$ cat src/rtl/drum_pkg.sv
// Shared widths for the drum multiplier tile and its dot-product accumulator.
// Width helpers keep the accumulator wide enough that no sum can overflow.
package drum_pkg;

    localparam int DRUM_N        = 8;
    localparam int DRUM_M        = 8;
    localparam int PROD_W_DEF    = DRUM_N + DRUM_M;
    localparam int OUT_W_DEF     = 16;
    localparam int MAX_TERMS_DEF = 8;

    function automatic int acc_w(input int prod_w, input int max_terms);
        return prod_w + $clog2(max_terms);
    endfunction

    function automatic int cnt_w(input int max_terms);
        return $clog2(max_terms + 1);
    endfunction

endpackage

$ cat src/rtl/drum_narrow.sv
// Narrows the wide accumulator sum to the result width and flags lost range.
// DRUM_DOT_ACC_SAT_EN selects saturation; otherwise the result wraps.
module drum_narrow
    import drum_pkg::*;
#(
    parameter int ACC_W = 19,
    parameter int OUT_W = 16
) (
    input  logic signed [ACC_W-1:0] acc_i,
    output logic signed [OUT_W-1:0] sum_o,
    output logic                    ovf_o
);

    generate
        if (ACC_W > OUT_W) begin : g_narrow
            logic [ACC_W-OUT_W:0] hi;

            // In range exactly when the top bits are all copies of the sign.
            assign hi    = acc_i[ACC_W-1:OUT_W-1];
            assign ovf_o = !((&hi) || !(|hi));

`ifdef DRUM_DOT_ACC_SAT_EN
            localparam logic [OUT_W-1:0] MAXV = {1'b0, {(OUT_W-1){1'b1}}};
            localparam logic [OUT_W-1:0] MINV = {1'b1, {(OUT_W-1){1'b0}}};

            assign sum_o = !ovf_o ? acc_i[OUT_W-1:0]
                         : (acc_i[ACC_W-1] ? MINV : MAXV);
`else
            assign sum_o = acc_i[OUT_W-1:0];
`endif
        end else begin : g_widen
            assign sum_o = OUT_W'(acc_i);
            assign ovf_o = 1'b0;
        end
    endgenerate

endmodule

$ cat src/rtl/drum_dot_acc.sv
// Dot-product accumulator behind the drum multiplier; one result per vector.
// Build option DRUM_DOT_ACC_SAT_EN makes the narrowed result saturate.
module drum_dot_acc
    import drum_pkg::*;
#(
    parameter  int PROD_W    = PROD_W_DEF,
    parameter  int MAX_TERMS = MAX_TERMS_DEF,
    parameter  int OUT_W     = OUT_W_DEF,
    localparam int CNT_W     = cnt_w(MAX_TERMS),
    localparam int ACC_W     = acc_w(PROD_W, MAX_TERMS)
) (
    input  logic                     clk,
    input  logic                     rst_n,
    input  logic                     in_valid,
    output logic                     in_ready,
    input  logic signed [PROD_W-1:0] in_prod,
    input  logic                     in_last,
    output logic                     out_valid,
    input  logic                     out_ready,
    output logic signed [OUT_W-1:0]  out_sum,
    output logic        [CNT_W-1:0]  out_count,
    output logic                     out_ovf
);

    logic signed [ACC_W-1:0] acc_q, acc_d, nxt;
    logic        [CNT_W-1:0] cnt_q, cnt_d;
    logic                    valid_q, valid_d;
    logic signed [OUT_W-1:0] sum_q, sum_d, nar_sum;
    logic        [CNT_W-1:0] count_q, count_d;
    logic                    ovf_q, ovf_d, nar_ovf;
    logic                    accept, close;

    assign in_ready = !valid_q || out_ready;
    assign accept   = in_valid && in_ready;
    assign nxt      = acc_q + ACC_W'(in_prod);
    assign close    = in_last || (cnt_q == CNT_W'(MAX_TERMS - 1));

    drum_narrow #(
        .ACC_W(ACC_W),
        .OUT_W(OUT_W)
    ) u_narrow (
        .acc_i(nxt),
        .sum_o(nar_sum),
        .ovf_o(nar_ovf)
    );

    always_comb begin
        acc_d   = acc_q;
        cnt_d   = cnt_q;
        valid_d = valid_q && !out_ready;
        sum_d   = sum_q;
        count_d = count_q;
        ovf_d   = ovf_q;
        if (accept) begin
            if (close) begin
                acc_d   = '0;
                cnt_d   = '0;
                valid_d = 1'b1;
                sum_d   = nar_sum;
                count_d = cnt_q + CNT_W'(1);
                ovf_d   = nar_ovf;
            end else begin
                acc_d = nxt;
                cnt_d = cnt_q + CNT_W'(1);
            end
        end
    end

    always_ff @(posedge clk) begin
        if (!rst_n) begin
            acc_q   <= '0;
            cnt_q   <= '0;
            valid_q <= 1'b0;
            sum_q   <= '0;
            count_q <= '0;
            ovf_q   <= 1'b0;
        end else begin
            acc_q   <= acc_d;
            cnt_q   <= cnt_d;
            valid_q <= valid_d;
            sum_q   <= sum_d;
            count_q <= count_d;
            ovf_q   <= ovf_d;
        end
    end

    assign out_valid = valid_q;
    assign out_sum   = sum_q;
    assign out_count = count_q;
    assign out_ovf   = ovf_q;

endmodule

$ cat config.mk
export PLATFORM = ihp-sg13g2
export DESIGN_NAME = drum_dot_acc
export DESIGN_NICKNAME = d
export VERILOG_FILES = /design/src/rtl/drum_pkg.sv /design/src/rtl/drum_narrow.sv /design/src/rtl/drum_dot_acc.sv
export SDC_FILE = /design/constraint.sdc
export NUM_CORES = 1
export LEC_CHECK = 0
export ABC_AREA = 1
export BUFFER_PORTS_ARGS = -buffer_cell sg13g2_buf_1
export CORE_MARGIN = 20
export CORE_UTILIZATION = 50
export DETAILED_ROUTE_END_ITERATION = 6
export PLACE_DENSITY_LB_ADDON = 0.25
export SLEW_MARGIN = 20
export SYNTH_ARGS = -nofsm -noshare
export SYNTH_HDL_FRONTEND = slang
export SYNTH_SLANG_ARGS = --single-unit
$ cat constraint.sdc
create_clock -name clk -period 4.8 [get_ports clk]
set_input_delay 0.96 -clock clk [delete_from_list [all_inputs] [get_ports clk]]
set_output_delay 0.96 -clock clk [all_outputs]
set_load 0.02 [all_outputs]
-- Yosys cells after proc, flatten, opt, wreduce, memory -nomap -nowiden
Cells that the tools add are included.
- register bits: 45
- input port bits: 21
- output and inout port bits: 23
- logic and storage cells: 25
- $add $sub $neg: 2
- eq/ne operators: 1
- multiplexer cells: 4
- reduce and logical (&&, ||, !) cells: 12
- operators by type and width (operator ; number):
    adder 19 x 16 -> 19 bit ; 1
    two-way mux 19 bit ; 1
    adder 4 x 1 -> 4 bit (second input constant) ; 1
    == test 4 x 3 -> 1 bit (second input constant) ; 1
    logical NOT 1 bit ; 4
    two-way mux 4 bit ; 1
    AND reduction 4 bit ; 1
    OR reduction 4 bit ; 1
    logical OR 1 bit ; 3
    logical AND 1 bit ; 2
    two-way mux 1 bit ; 2
    AND reduction 2 bit ; 1

-- Longest topological paths before layout
Gate-level depths: netlist (run 1).
- depth in word-level cells: 5
- depth in mapped cells: 26

-- Modules after synthesis
Synthesis (run 1) repeated with hierarchy kept, for this count alone.
- cells, all modules: 380
- area total of the unflattened synthesis: 5013.1 sq um
- modules (own cells, without submodules) (module ; times used ; cells each ; area each (sq um)):
    drum_dot_acc ; 1 ; 353 ; 4788.2
    drum_narrow ; 1 ; 27 ; 225.0

-- Worst setup path before layout (run 1)
Ideal clock, no wire load.
- path kind: input port to flip-flop
- start point: input port in_prod[0]
- end point: register ovf_q, in the netlist out_ovf
- setup time: 0.125 ns
- arrival time: 2.303 ns
- data required time: 4.675 ns
- path slack: 2.372 ns
- stages: 24
- buffers on the path: 0
- cells stage by stage: nand2_2 -> inv_2 -> a21oi_2 -> nand2_2 -> nand3_1 -> nand2_1 -> nand3_1 -> nand2_2 -> nand2_2 -> nand2_2 -> nand2_2 -> nand2_2 -> nand3_1 -> nand2_2 -> nand2_2 -> nand2_2 -> nand2_2 -> nand2_2 -> xor2_1 -> nor2_1 -> nor2b_1 -> nand2_1 -> nand3_1 -> a21oi_1
- cells in the longest elaborated chain, start to end: 5
- elaborated cells on any way between the ends: 6
- ends and longest elaborated chain (what ; RTL line ; text):
    start, declared ; drum_dot_acc.sv:16 ; input logic signed [PROD_W-1:0] in_prod,
    adder 19 x 16 -> 19 bit (*) ; drum_dot_acc.sv:35 ; assign nxt = acc_q + ACC_W'(in_prod);
    OR reduction 4 bit ; drum_narrow.sv:20 ; assign ovf_o = !((&hi) || !(|hi));
    logical NOT 1 bit ; drum_narrow.sv:20 ;
    logical OR 1 bit (*) ; drum_narrow.sv:20 ;
    logical NOT 1 bit (*) ; drum_narrow.sv:20 ;
    end signal, assigned ; drum_dot_acc.sv:83 ; ovf_q <= ovf_d;
    end, declared ; drum_dot_acc.sv:30 ; logic ovf_q, ovf_d, nar_ovf;
Every way passes the cells marked *; elsewhere a longest branch is shown, timed or not.
A chain may end at the register's enable or synchronous reset.

-- Worst setup path after layout (run 1)
Ends and elaborated chain as after synthesis.

==> reports/results.tsv, run 1 <==
stage	metric	value	unit
outcome	outcome	finished clean	
floorplan	count of standard-cell rows	25	
setup_path	critical path type	in2reg	
final_layout	most used cells in the layout excluding fill and tap cells	74 x sg13g2_nand2_1, 60 x sg13g2_buf_1, 47 x sg13g2_a21oi_1	
global_route	Overall Global Routing Usage	6.31	%
sta	worst rel slew slack	90.4	%
final_layout	commonest non-fill, non-tap cell in the layout	sg13g2_nand2_1	
setup_path	launch instance of the worst register-to-register path	acc_q[0]$_SDFFE_PN0P_	
sta	maximum frequency from static timing analysis	0.395	GHz
routing	post-DR wirelength/cell	18.6	µm
floorplan	die span in x	139	µm
sta	Tightest Pin Transition	0.241	ns
min_path	class of the worst hold path	reg2reg	
final_layout	Nets	477	
sta	final number of setup-violating endpoints	0	
setup_path	arrival time at the worst endpoint	2.64	ns
final_layout	Final Cell Area	5670	µm²
synthesis	predominant post-synthesis flop cell	sg13g2_dfrbpq_1	
cts	number of H-tree levels	3	
sta	final worst path period need	2.53	ns
cts	Post-CTS Setup Inserts	0	
run	Max Cap Viol	0	
global_route	number of global-route vias before repair	2448	
floorplan	vertical die dimension	139	µm
routing	drt first-iter violations	95	
routing	number of search-and-repair iterations in the first detailed-routing pass	4	
power	sum of internal, switching and leakage power	805	µW
routing	total number of vias	2320	
floorplan	total die area	19200	µm²
final_layout	fraction of final layout cells sized beyond drive strength 1	8.10	%
power	total leakage power	246	nW
setup_path	launching element of the worst setup path	in_prod[0]	
sta	max-fanout violation count	0	
sta	sum of negative setup slack	0	ns
routing	ANT nets after route	0	
floorplan	total number of tap cells	0	
synthesis	post-synth cell types	22	
setup_path	required time at the worst-slack endpoint	4.90	ns
sta	max-slew violation count	0	
sta	final hold vios	0	
sta	post-route fraction of the period consumed by the critical path	52.8	%
final_layout	antenna diode instance count	0	
setup_path	crit start category	input pin	
global_route	largest net degree at the start of global routing	9	
sta	final clock skew	0.00587	ns
place	DP Area	5520	µm²
cts	clock-pin slew on the worst setup and hold paths	0.05	ns
cts	CTS Hold Buffers Added	0	
sta	RSZ-0062 raised after global routing	false	
routing	DRT Wirelength	8480	µm
cts	number of resized instances in the post-cts repair step	0	
global_route	global-route wire length before repair	14100	µm
routing	amount of wire on Metal4 after detailed routing	188	µm
setup_path	worst-path fanout max	4	
routing	detailed-route DRC error count	0	
setup_path	Worst setup EP type	flop	
synthesis	Yosys reg bits	45	
synthesis	synthesized cell area	4860	µm²
synthesis	count of yosys warnings during synthesis	1	
place	Routability Congestion	0.512	
cts	number of buffers between clock root and the deepest sink	2	
final_layout	utilization after layout	61.0	%
synthesis	Avg Cell Area, Syn	13.7	µm²
place	HPWL Detailed	6830	µm
cts	CTS tree	built	
min_path	origin of the worst min-delay path	out_sum[1]$_SDFFE_PN0P_	
synthesis	cells after synthesis	354	
cts	Clock Sink Count	45	
cts	TritonCTS buffer count	9	
global_route	number of antenna violations at the first check in global routing	0	
routing	Via density	5.08	
global_route	remaining global-route overflow	0	
floorplan	count of pins on the block boundary	44	
cts	CTS Root Buffer Type	sg13g2_buf_4	
cts	Skew-Pair Late Insertion Delay	0.23	ns
floorplan	area of the core	9300	µm²
power	maximum vdd drop	1.22	mV
routing	Metal2 Routed Length	4600	µm
floorplan	Starting Density	52.3	%
place	number of buffers added on ports	43	
power	PwrDens	142	nW/µm²
routing	length of routed Metal3 wiring	3690	µm
final_layout	synth-to-layout area growth	16.6	%
synthesis	share of the yosys chip area belonging to registers	45.3	%
worst max-delay path, stage by stage:
cell            delay, ns
sg13g2_buf_1         0.08
sg13g2_nand2_2       0.06
sg13g2_inv_2         0.04
sg13g2_a21oi_2       0.07
sg13g2_nand2_2       0.04
sg13g2_nand3_1       0.09
sg13g2_nand2_1       0.07
sg13g2_nand3_1       0.10
sg13g2_nand2_2       0.06
sg13g2_nand2_2       0.07
sg13g2_nand2_2       0.05
sg13g2_nand2_2       0.05
sg13g2_nand2_2       0.04
sg13g2_nand3_1       0.10
sg13g2_nand2_2       0.06
sg13g2_nand2_2       0.05
sg13g2_nand2_2       0.04
sg13g2_nand2_2       0.05
sg13g2_nand2_2       0.04
sg13g2_xor2_1        0.18
sg13g2_nor2_1        0.07
sg13g2_nor2b_1       0.08
sg13g2_nand2_1       0.04
sg13g2_nand3_1       0.07
sg13g2_a21oi_1       0.07
power breakdown:
| part | switching [mW] | internal [mW] | total, mW |
|---|---|---|---|
| Clock | 0.0850 | 0.0708 | 0.156 |
| Sequential | 0.00828 | 0.532 | 0.541 |
| Combinational | 0.0678 | 0.0401 | 0.108 |
registers in the layout (all words and copies together), names as in the netlist:
name / count
acc_q: 19
out_valid: 1
out_sum: 16
out_ovf: 1
out_count: 4
cnt_q: 4
metrics by stage:
stage	std cells	hold WS, ns	setup slack, ns
2_1_floorplan	398	0.269	2.37
4_1_cts	457	0.295	2.29
5_1_grt	457	0.321	2.07
3_3_place_gp	445	0.281	2.11
6_report	457	0.288	2.27
3_5_place_dp	445	0.284	2.04
layout make-up:
class                           count  area [µm²]
Clock buffer                        9         131
Clock inverter                      3        16.3
Fill cell                         530        3630
Inverter                           39         218
Multi-Input combinational cell    256        2340
Sequential cell                    45        2200
Tie cell                           45         327
Timing Repair Buffer               60         435
kinds of logic after synthesis:
group | Yosys count | share of synthesized area, %
compound gates | 74 | 14.0
xor+xnor | 24 | 7.16
buf+inv | 52 | 6.46
flops | 45 | 45.3
other cells | 1 | 0.149
simple gates | 158 | 26.9
layer usage:
layer	global-route usage, %	up-vias	part of all wire (%)
Metal1	-	1311	-
Metal2	15.9	979	54
Metal3	10.0	30	44
Metal4	0	0	2.2
Metal5	0	-	0
cell usage after synthesis, types with 2 or more instances:
cell | n | area [µm²]
sg13g2_a21oi_1 | 47 | 426
sg13g2_a22oi_1 | 2 | 21.7
sg13g2_buf_1 | 12 | 87.1
sg13g2_dfrbpq_1 | 45 | 2200
sg13g2_inv_1 | 36 | 196
sg13g2_inv_2 | 3 | 21.8
sg13g2_nand2_1 | 74 | 537
sg13g2_nand2_2 | 24 | 261
sg13g2_nand2b_1 | 11 | 99.8
sg13g2_nand3_1 | 11 | 99.8
sg13g2_nor2_1 | 20 | 145
sg13g2_nor2b_1 | 3 | 27.2
sg13g2_nor3_1 | 4 | 36.3
sg13g2_o21ai_1 | 24 | 218
sg13g2_or2_1 | 9 | 81.6
sg13g2_xnor2_1 | 9 | 131
sg13g2_xor2_1 | 15 | 218
final timing paths:
path / end / slack [ns] / depth (start not counted)
worst max-delay path: out_ovf$_SDFFE_PN0P_ / 2.27 / 25
worst min-delay path: out_sum[1]$_SDFFE_PN0P_ / 0.29 / 2
worst max register to register: out_ovf$_SDFFE_PN0P_ / 2.86 / 24
worst min register to register: out_sum[1]$_SDFFE_PN0P_ / 0.29 / 2
No activity file was read; power rests on OpenSTA's default activity.
==> inputs of run 2 (changes only) <==
--- a/config.mk
+++ b/config.mk
@@ -5,7 +5,7 @@
 export SDC_FILE = /design/constraint.sdc
 export NUM_CORES = 1
 export LEC_CHECK = 0
-export ABC_AREA = 1
+export ABC_AREA = 0
 export BUFFER_PORTS_ARGS = -buffer_cell sg13g2_buf_1
 export CORE_MARGIN = 20
 export CORE_UTILIZATION = 50
==> constraint.sdc (replaced) <==
create_clock -name clk -period 2.2 [get_ports clk]
set_input_delay 0.44 -clock clk [delete_from_list [all_inputs] [get_ports clk]]
set_output_delay 0.44 -clock clk [all_outputs]
set_load 0.02 [all_outputs]
==> reports/results.tsv, run 2 <==
stage	metric	value	unit	change
cts	CTS tree	built		
floorplan	total number of tap cells	0		unchanged
cts	clock-pin slew on the worst setup and hold paths	0.05	ns	about the same
synthesis	share of the yosys chip area belonging to registers	37.7	%	-7.6 points
routing	detailed-route DRC error count	0		unchanged
final_layout	antenna diode instance count	0		unchanged
sta	final number of setup-violating endpoints	0		unchanged
routing	ANT nets after route	0		unchanged
routing	post-DR wirelength/cell	21.7	µm	+17%
cts	CTS Root Buffer Type	sg13g2_buf_4		
power	total leakage power	293	nW	+19%
sta	max-slew violation count	0		unchanged
sta	maximum frequency from static timing analysis	0.500	GHz	
sta	final worst path period need	2.00	ns	
synthesis	post-synth cell types	32		+45%
global_route	largest net degree at the start of global routing	9		unchanged
final_layout	Final Cell Area	6520	µm²	+15%
power	clock group share of total power	19.4	%	about the same
synthesis	Avg Cell Area, Syn	13.5	µm²	-1.6%
sta	final clock skew	0.00889	ns	+0.00303 ns
place	number of buffers added on ports	43		unchanged
floorplan	count of standard-cell rows	27		+8.0%
setup_path	number of buffers and inverters on the critical path	1		-1
floorplan	die span in x	148	µm	+6.8%
global_route	Overall Global Routing Usage	7.33	%	+1.0 points
place	Placed Instances	509		+14%
floorplan	vertical die dimension	148	µm	+6.8%
synthesis	fraction of the mapped netlist area in compound gates	19.4	%	+5.4 points
min_path	class of the worst hold path	reg2reg		
routing	Top Layer Used	Metal5		
setup_path	Worst setup EP type	flop		
floorplan	Starting Density	53.2	%	+0.93 points
synthesis	synthesized cell area	5840	µm²	+20%
global_route	number of global-route vias before repair	3131		+28%
cts	TritonCTS buffer count	9		unchanged
floorplan	area of the core	11000	µm²	+18%
run	Max Cap Viol	0		unchanged
synthesis	multiplexer share of the synthesized area	1.24	%	+1.2 points
sta	post-route fraction of the period consumed by the critical path	91.0	%	
routing	total number of vias	3110		+34%
sta	Tightest Pin Transition	0.352	ns	+0.111 ns
final_layout	most used cells in the layout excluding fill and tap cells	72 x sg13g2_buf_1, 49 x sg13g2_nor2_1, 47 x sg13g2_nand2_1		
place	HPWL Detailed	8870	µm	+30%
cts	number of resized instances in the post-cts repair step	0		unchanged
power	net switching fraction of the power	21.3	%	+1.2 points
synthesis	main combinational cell family by area after synthesis	simple AND/OR/NAND/NOR gates		
setup_path	critical-path cell list	buf_1 -> a22oi_1 -> o21ai_1 -> a21o_2 -> a221oi_1 -> o21ai_1 -> nand3_1 -> nand3_1 -> nor2_1 -> nand2_1 -> a221oi_1		
power	maximum vdd drop	3.85	mV	+210%
setup_path	Crit path max-delay family	compound AO/OA/AOI/OAI gates		
synthesis	predominant post-synthesis flop cell	sg13g2_dfrbpq_1		
setup_path	required time at the worst-slack endpoint	2.30	ns	-2.60 ns
final_layout	synth-to-layout area growth	11.6	%	
floorplan	count of pins on the block boundary	44		unchanged
power	internal power	1.41	mW	+120%
synthesis	dominant cell by count in the synthesized netlist	sg13g2_nor2_1		
sta	final hold vios	0		unchanged
synthesis	count of yosys warnings during synthesis	1		unchanged
cts	number of H-tree levels	3		unchanged
final_layout	fill cell instance count of the final layout	642		+21%
synthesis	Synth top cells by count	49 x sg13g2_nor2_1, 47 x sg13g2_nand2_1, 45 x sg13g2_dfrbpq_1		
final_layout	fin cells	521		+14%
final_layout	Nets	541		+13%
cts	Post-CTS Setup Inserts	0		unchanged
sta	max-fanout violation count	0		unchanged
floorplan	total die area	21900	µm²	+14%
final_layout	fraction of final layout cells sized beyond drive strength 1	2.88	%	-5.2 points
setup_path	worst-path fanout max	6		+2
cts	Skew-Pair Late Insertion Delay	0.23	ns	about the same
setup_path	arrival time at the worst endpoint	2.10	ns	-0.54 ns
final_layout	Most flops, register	acc_q		
setup_path	critical path type	in2reg		
sta	worst rel slew slack	86.0	%	-4.4 points
routing	length of routed Metal3 wiring	4720	µm	+28%
routing	Metal2 Routed Length	5970	µm	+30%
routing	amount of wire on Metal4 after detailed routing	556	µm	+200%
synthesis	post-synthesis share of cell area spent on xor and xnor gates	6.21	%	-0.95 points
sta	worst hold margin	0.291	ns	+0.00334 ns
routing	Via density	5.97		+18%
power	reported net switching power	380	µW	+140%
place	Routability Congestion	0.491		-3.9%
synthesis	top-area cell type share of the netlist area	37.7	%	-7.6 points
power	sequential group share of total power	65.9	%	-1.3 points
sta	RSZ-0062 raised after global routing	false		
global_route	global-route wire length before repair	18600	µm	+32%
setup_path	slowest stage delay, CP	0.28	ns	+0.10 ns
routing	drt first-iter violations	241		+150%
outcome	outcome	finished clean		
power	sum of internal, switching and leakage power	1.79	mW	+120%
place	DP Area	6370	µm²	+15%
final_layout	flip-flop count of the largest register, all copies and words added	19		unchanged
power	PwrDens	274	nW/µm²	+93%
synthesis	Area contributors post-synth	sg13g2_dfrbpq_1 38%, sg13g2_nor2_1 6.1%, sg13g2_nand2_1 5.8%		
global_route	number of antenna violations at the first check in global routing	0		unchanged
setup_path	crit start category	input pin		
synthesis	simple-gate share of the synthesized area	28.6	%	+1.6 points
routing	DRT Wirelength	11300	µm	+33%
setup_path	slowest CP cell	sg13g2_a221oi_1		
synthesis	cells after synthesis	432		+22%
power	part of the power in combinational logic	14.7	%	+1.3 points
cts	CTS Hold Buffers Added	0		unchanged
synthesis	Yosys reg bits	45		unchanged
synthesis	leading area contributor after synthesis	sg13g2_dfrbpq_1		
cts	Clock Sink Count	45		unchanged
cts	number of buffers between clock root and the deepest sink	2		unchanged
final_layout	commonest non-fill, non-tap cell in the layout	sg13g2_buf_1		
routing	number of search-and-repair iterations in the first detailed-routing pass	4		unchanged
global_route	remaining global-route overflow	0		unchanged
[run 2: cell types whose count changed after synthesis, sizes merged, moves of 16 or more]
cell	previous run	this run
buf	13	41
nor2	20	50
nand2	98	47
nor3	4	20
inv	39	12
a21o	0	17
[run 2: power groups by stage]
stage / clock, mW / combinational [mW] / sequential (mW)
CTS: 0.359 / 0.261 / 1.18
finish: 0.347 / 0.262 / 1.18
global placement: 0 / 0.254 / 1.19
detailed placement: 0 / 0.259 / 1.19
global route: 0.387 / 0.294 / 1.18
floorplan: 0 / 0.194 / 1.19
[run 2: cell type report]
cell class / instances / area, µm² / area share, %
Timing Repair Buffer: 74 / 541 / 8.29
Clock buffer: 9 / 131 / 2.00
Sequential cell: 45 / 2200 / 33.8
Multi-Input combinational cell: 333 / 3240 / 49.6
Inverter: 12 / 65.3 / 1.00
Tie cell: 45 / 327 / 5.01
Clock inverter: 3 / 16.3 / 0.250
[run 2: final timing paths]
kind	startpoint	cells past startpoint	endpoint	slack, ns
worst max-delay path	in_prod[1]	11	acc_q[15]$_SDFFE_PN0P_	0.20
worst max register to register	acc_q[0]$_SDFFE_PN0P_	10	acc_q[17]$_SDFFE_PN0P_	0.27
worst min register to register	cnt_q[3]$_SDFFE_PN0P_	2	cnt_q[3]$_SDFFE_PN0P_	0.29
worst min-delay path	cnt_q[3]$_SDFFE_PN0P_	2	cnt_q[3]$_SDFFE_PN0P_	0.29
[run 2: logic make-up after synthesis]
family,Yosys count
xor+xnor,25
simple gates,194
other cells,1
mux,4
buf+inv,53
flops,45
compound gates,110
[run 2: stage by stage]
stage / TNS, ns / util, % / worst slack [ns]
finish: 0 / 59.4 / 0.199
global route: 0 / 59.4 / 0.0348
CTS: 0 / 59.4 / 0.230
detailed placement: -0.00802 / 58.1 / -0.00802
global placement: 0 / 58.1 / 0.0579
floorplan: 0 / - / 0.336
[run 2: worst min-delay path: stages, from the launching register on]
cell,delay (ns)
sg13g2_dfrbpq_1,0.19
sg13g2_nand2_1,0.04
sg13g2_a21oi_1,0.03
[run 2: metal layers]
layer   global-route usage (%)  up-vias
Metal5                       0        -
Metal4                   0.554        4
Metal3                    11.1       93
Metal2                    18.6     1360
Metal1                       -     1653
==> inputs of run 3 (changes only) <==
==> constraint.sdc (replaced) <==
create_clock -name clk -period 1.9 [get_ports clk]
set_input_delay 0.38 -clock clk [delete_from_list [all_inputs] [get_ports clk]]
set_output_delay 0.38 -clock clk [all_outputs]
set_load 0.02 [all_outputs]
==> reports/results.tsv, run 3 (same netlist as run 2, synthesis figures left out) <==
stage	metric	value	unit	change
cts	TritonCTS buffer count	9		unchanged
final_layout	flip-flop count of the largest register, all copies and words added	19		unchanged
sta	RSZ-0062 raised after global routing	true		
cts	clock-pin slew on the worst setup and hold paths	0.05	ns	about the same
sta	final hold vios	0		unchanged
final_layout	utilization after layout	63.2	%	+3.8 points
sta	final clock skew	0.00629	ns	-0.00261 ns
final_layout	Final Cell Area	6930	µm²	+6.3%
cts	number of H-tree levels	3		unchanged
setup_path	worst-path fanout max	7		+1
floorplan	total number of tap cells	0		unchanged
place	HPWL Detailed	9580	µm	+8.0%
sta	post-route fraction of the period consumed by the critical path	96.1	%	
floorplan	count of pins on the block boundary	44		unchanged
power	total leakage power	280	nW	-4.5%
cts	CTS Hold Buffers Added	0		unchanged
cts	Skew-Pair Late Insertion Delay	0.23	ns	about the same
floorplan	count of standard-cell rows	27		unchanged
place	Routability Congestion	0.492		+0.20%
global_route	Overall Global Routing Usage	7.75	%	+0.42 points
floorplan	total die area	21900	µm²	unchanged
routing	DRT Wirelength	12200	µm	+7.7%
min_path	class of the worst hold path	reg2reg		
global_route	number of antenna violations at the first check in global routing	0		unchanged
cts	Clock Sink Count	45		unchanged
setup_path	required time at the worst-slack endpoint	2.00	ns	-0.30 ns
global_route	remaining global-route overflow	0		unchanged
global_route	number of global-route vias before repair	3211		+2.6%
floorplan	die span in x	148	µm	unchanged
routing	total number of vias	3255		+4.7%
sta	final number of setup-violating endpoints	0		unchanged
outcome	outcome	finished clean		
final_layout	fraction of final layout cells sized beyond drive strength 1	4.76	%	+1.9 points
setup_path	Worst setup EP type	flop		
routing	Via density	5.74		-3.8%
global_route	largest net degree at the start of global routing	9		unchanged
setup_path	slowest CP cell	sg13g2_a221oi_1		
sta	Tightest Pin Transition	0.396	ns	+0.0437 ns
global_route	global-route wire length before repair	19500	µm	+4.6%
setup_path	number of buffers and inverters on the critical path	4		+3
routing	ANT nets after route	0		unchanged
run	Max Cap Viol	0		unchanged
cts	number of buffers between clock root and the deepest sink	2		unchanged
final_layout	commonest non-fill, non-tap cell in the layout	sg13g2_buf_1		
setup_path	crit start category	input pin		
setup_path	most used cell, CP	sg13g2_o21ai_1		
final_layout	synth-to-layout area growth	18.7	%	
final_layout	Nets	587		+8.5%
power	reported net switching power	453	µW	+19%
power	sequential group share of total power	64.9	%	-1.0 points
sta	worst rel slew slack	84.2	%	-1.7 points
sta	maximum frequency from static timing analysis	0.548	GHz	
floorplan	vertical die dimension	148	µm	unchanged
routing	detailed-route DRC error count	0		unchanged
setup_path	critical path type	in2reg		
setup_path	critical-path cell list	buf_1 -> a22oi_1 -> o21ai_1 -> buf_2 -> a21o_2 -> a221oi_1 -> o21ai_1 -> buf_1 -> nand3_1 -> nand3_1 -> buf_4 -> a221oi_1 -> o21ai_1 -> a21oi_1		
place	number of buffers added on ports	43		unchanged
power	maximum vdd drop	4.64	mV	+20%
setup_path	Crit path max-delay family	compound AO/OA/AOI/OAI gates		
sta	max-slew violation count	0		unchanged
final_layout	Most flops, register	acc_q		
routing	number of search-and-repair iterations in the first detailed-routing pass	4		unchanged
power	net switching fraction of the power	21.5	%	+0.27 points
routing	drt first-iter violations	193		-20%
final_layout	most used cells in the layout excluding fill and tap cells	113 x sg13g2_buf_1, 47 x sg13g2_nor2_1, 47 x sg13g2_nand2_1		
routing	post-DR wirelength/cell	21.4	µm	-1.0%
sta	sum of negative setup slack	0	ns	unchanged
floorplan	Starting Density	53.2	%	unchanged
power	PwrDens	304	nW/µm²	+11%
final_layout	antenna diode instance count	0		unchanged
place	DP Area	6680	µm²	+4.8%
setup_path	arrival time at the worst endpoint	1.93	ns	-0.17 ns
power	internal power	1.65	mW	+17%
power	clock group share of total power	19.1	%	-0.3 points
sta	final worst path period need	1.83	ns	
floorplan	area of the core	11000	µm²	unchanged
cts	CTS tree	built		
sta	max-fanout violation count	0		unchanged
cts	CTS Root Buffer Type	sg13g2_buf_4		
setup_path	slowest stage delay, CP	0.24	ns	-0.04 ns
power	part of the power in combinational logic	15.9	%	+1.2 points
[run 3: cell count changes in the layout (fill, tap and decap cells not counted)]
cell / previous run / this run
sg13g2_a21oi_1: 37 / 36
sg13g2_a21oi_2: 1 / 2
sg13g2_buf_1: 72 / 113
sg13g2_buf_2: 2 / 3
sg13g2_buf_4: 9 / 11
sg13g2_buf_8: 0 / 2
sg13g2_dfrbpq_1: 45 / 43
sg13g2_dfrbpq_2: 0 / 2
sg13g2_nand2b_1: 7 / 6
sg13g2_nand2b_2: 0 / 1
sg13g2_nor2_1: 49 / 47
sg13g2_nor2_2: 1 / 3
sg13g2_nor3_1: 20 / 19
sg13g2_nor3_2: 0 / 1
[run 3: layout make-up]
type,instances,area [µm²]
multi-input combinational,333,3260
tie,45,327
fill,596,4040
sequential,45,2210
timing repair buffer,120,924
clock inverter,3,16.3
clock buffer,9,131
inverter,12,65.3
[run 3: path summary, 6_finish.rpt]
check / startpoint / end / slack (ns) / cells after the start
setup reg to reg: acc_q[0]$_SDFFE_PN0P_ / acc_q[18]$_SDFFE_PN0P_ / 0.10 / 13
hold reg to reg: out_sum[15]$_SDFFE_PN0P_ / out_sum[15]$_SDFFE_PN0P_ / 0.29 / 2
setup / recovery: in_prod[1] / acc_q[18]$_SDFFE_PN0P_ / 0.07 / 14
hold / removal: out_sum[15]$_SDFFE_PN0P_ / out_sum[15]$_SDFFE_PN0P_ / 0.29 / 2
[run 3: timing repair]
| item | in CTS | in global routing |
|---|---|---|
| endpoints found under the setup margin | 0 | 17 |
| setup buffers | 0 | 11 |
| gates resized for setup | 0 | 7 |
[run 3: tightest hold or removal path, delay by kind of cell, from the launching register on]
family / cells / cell delay (ns)
flops: 1 / 0.18
compound gates: 1 / 0.04
simple gates: 1 / 0.04
[run 3: layer usage]
layer	GRT usage, %	wire (µm)
Metal5	0	33
Metal4	0.149	560
Metal3	11.5	5030
Metal2	20.5	6530
[run 3: metrics by stage]
step	hold WS (ns)	setup slack (ns)	cells	total power, mW
finish	0.290	0.0744	567	2.10
global route	0.311	-0.0695	567	2.20
CTS	0.294	0.0687	556	2.11
detailed placement	0.280	-0.137	544	1.71
global placement	0.274	-0.0962	544	1.70
floorplan	0.258	0.0962	476	1.61
[run 3: power groups by stage]
stage	clock (mW)	sequential (mW)	combinational, mW
final	0.403	1.37	0.335
after global routing	0.462	1.37	0.374
after CTS	0.417	1.37	0.325
after detailed placement	0	1.38	0.323
after global placement	0	1.38	0.315
after floorplan	0	1.38	0.224
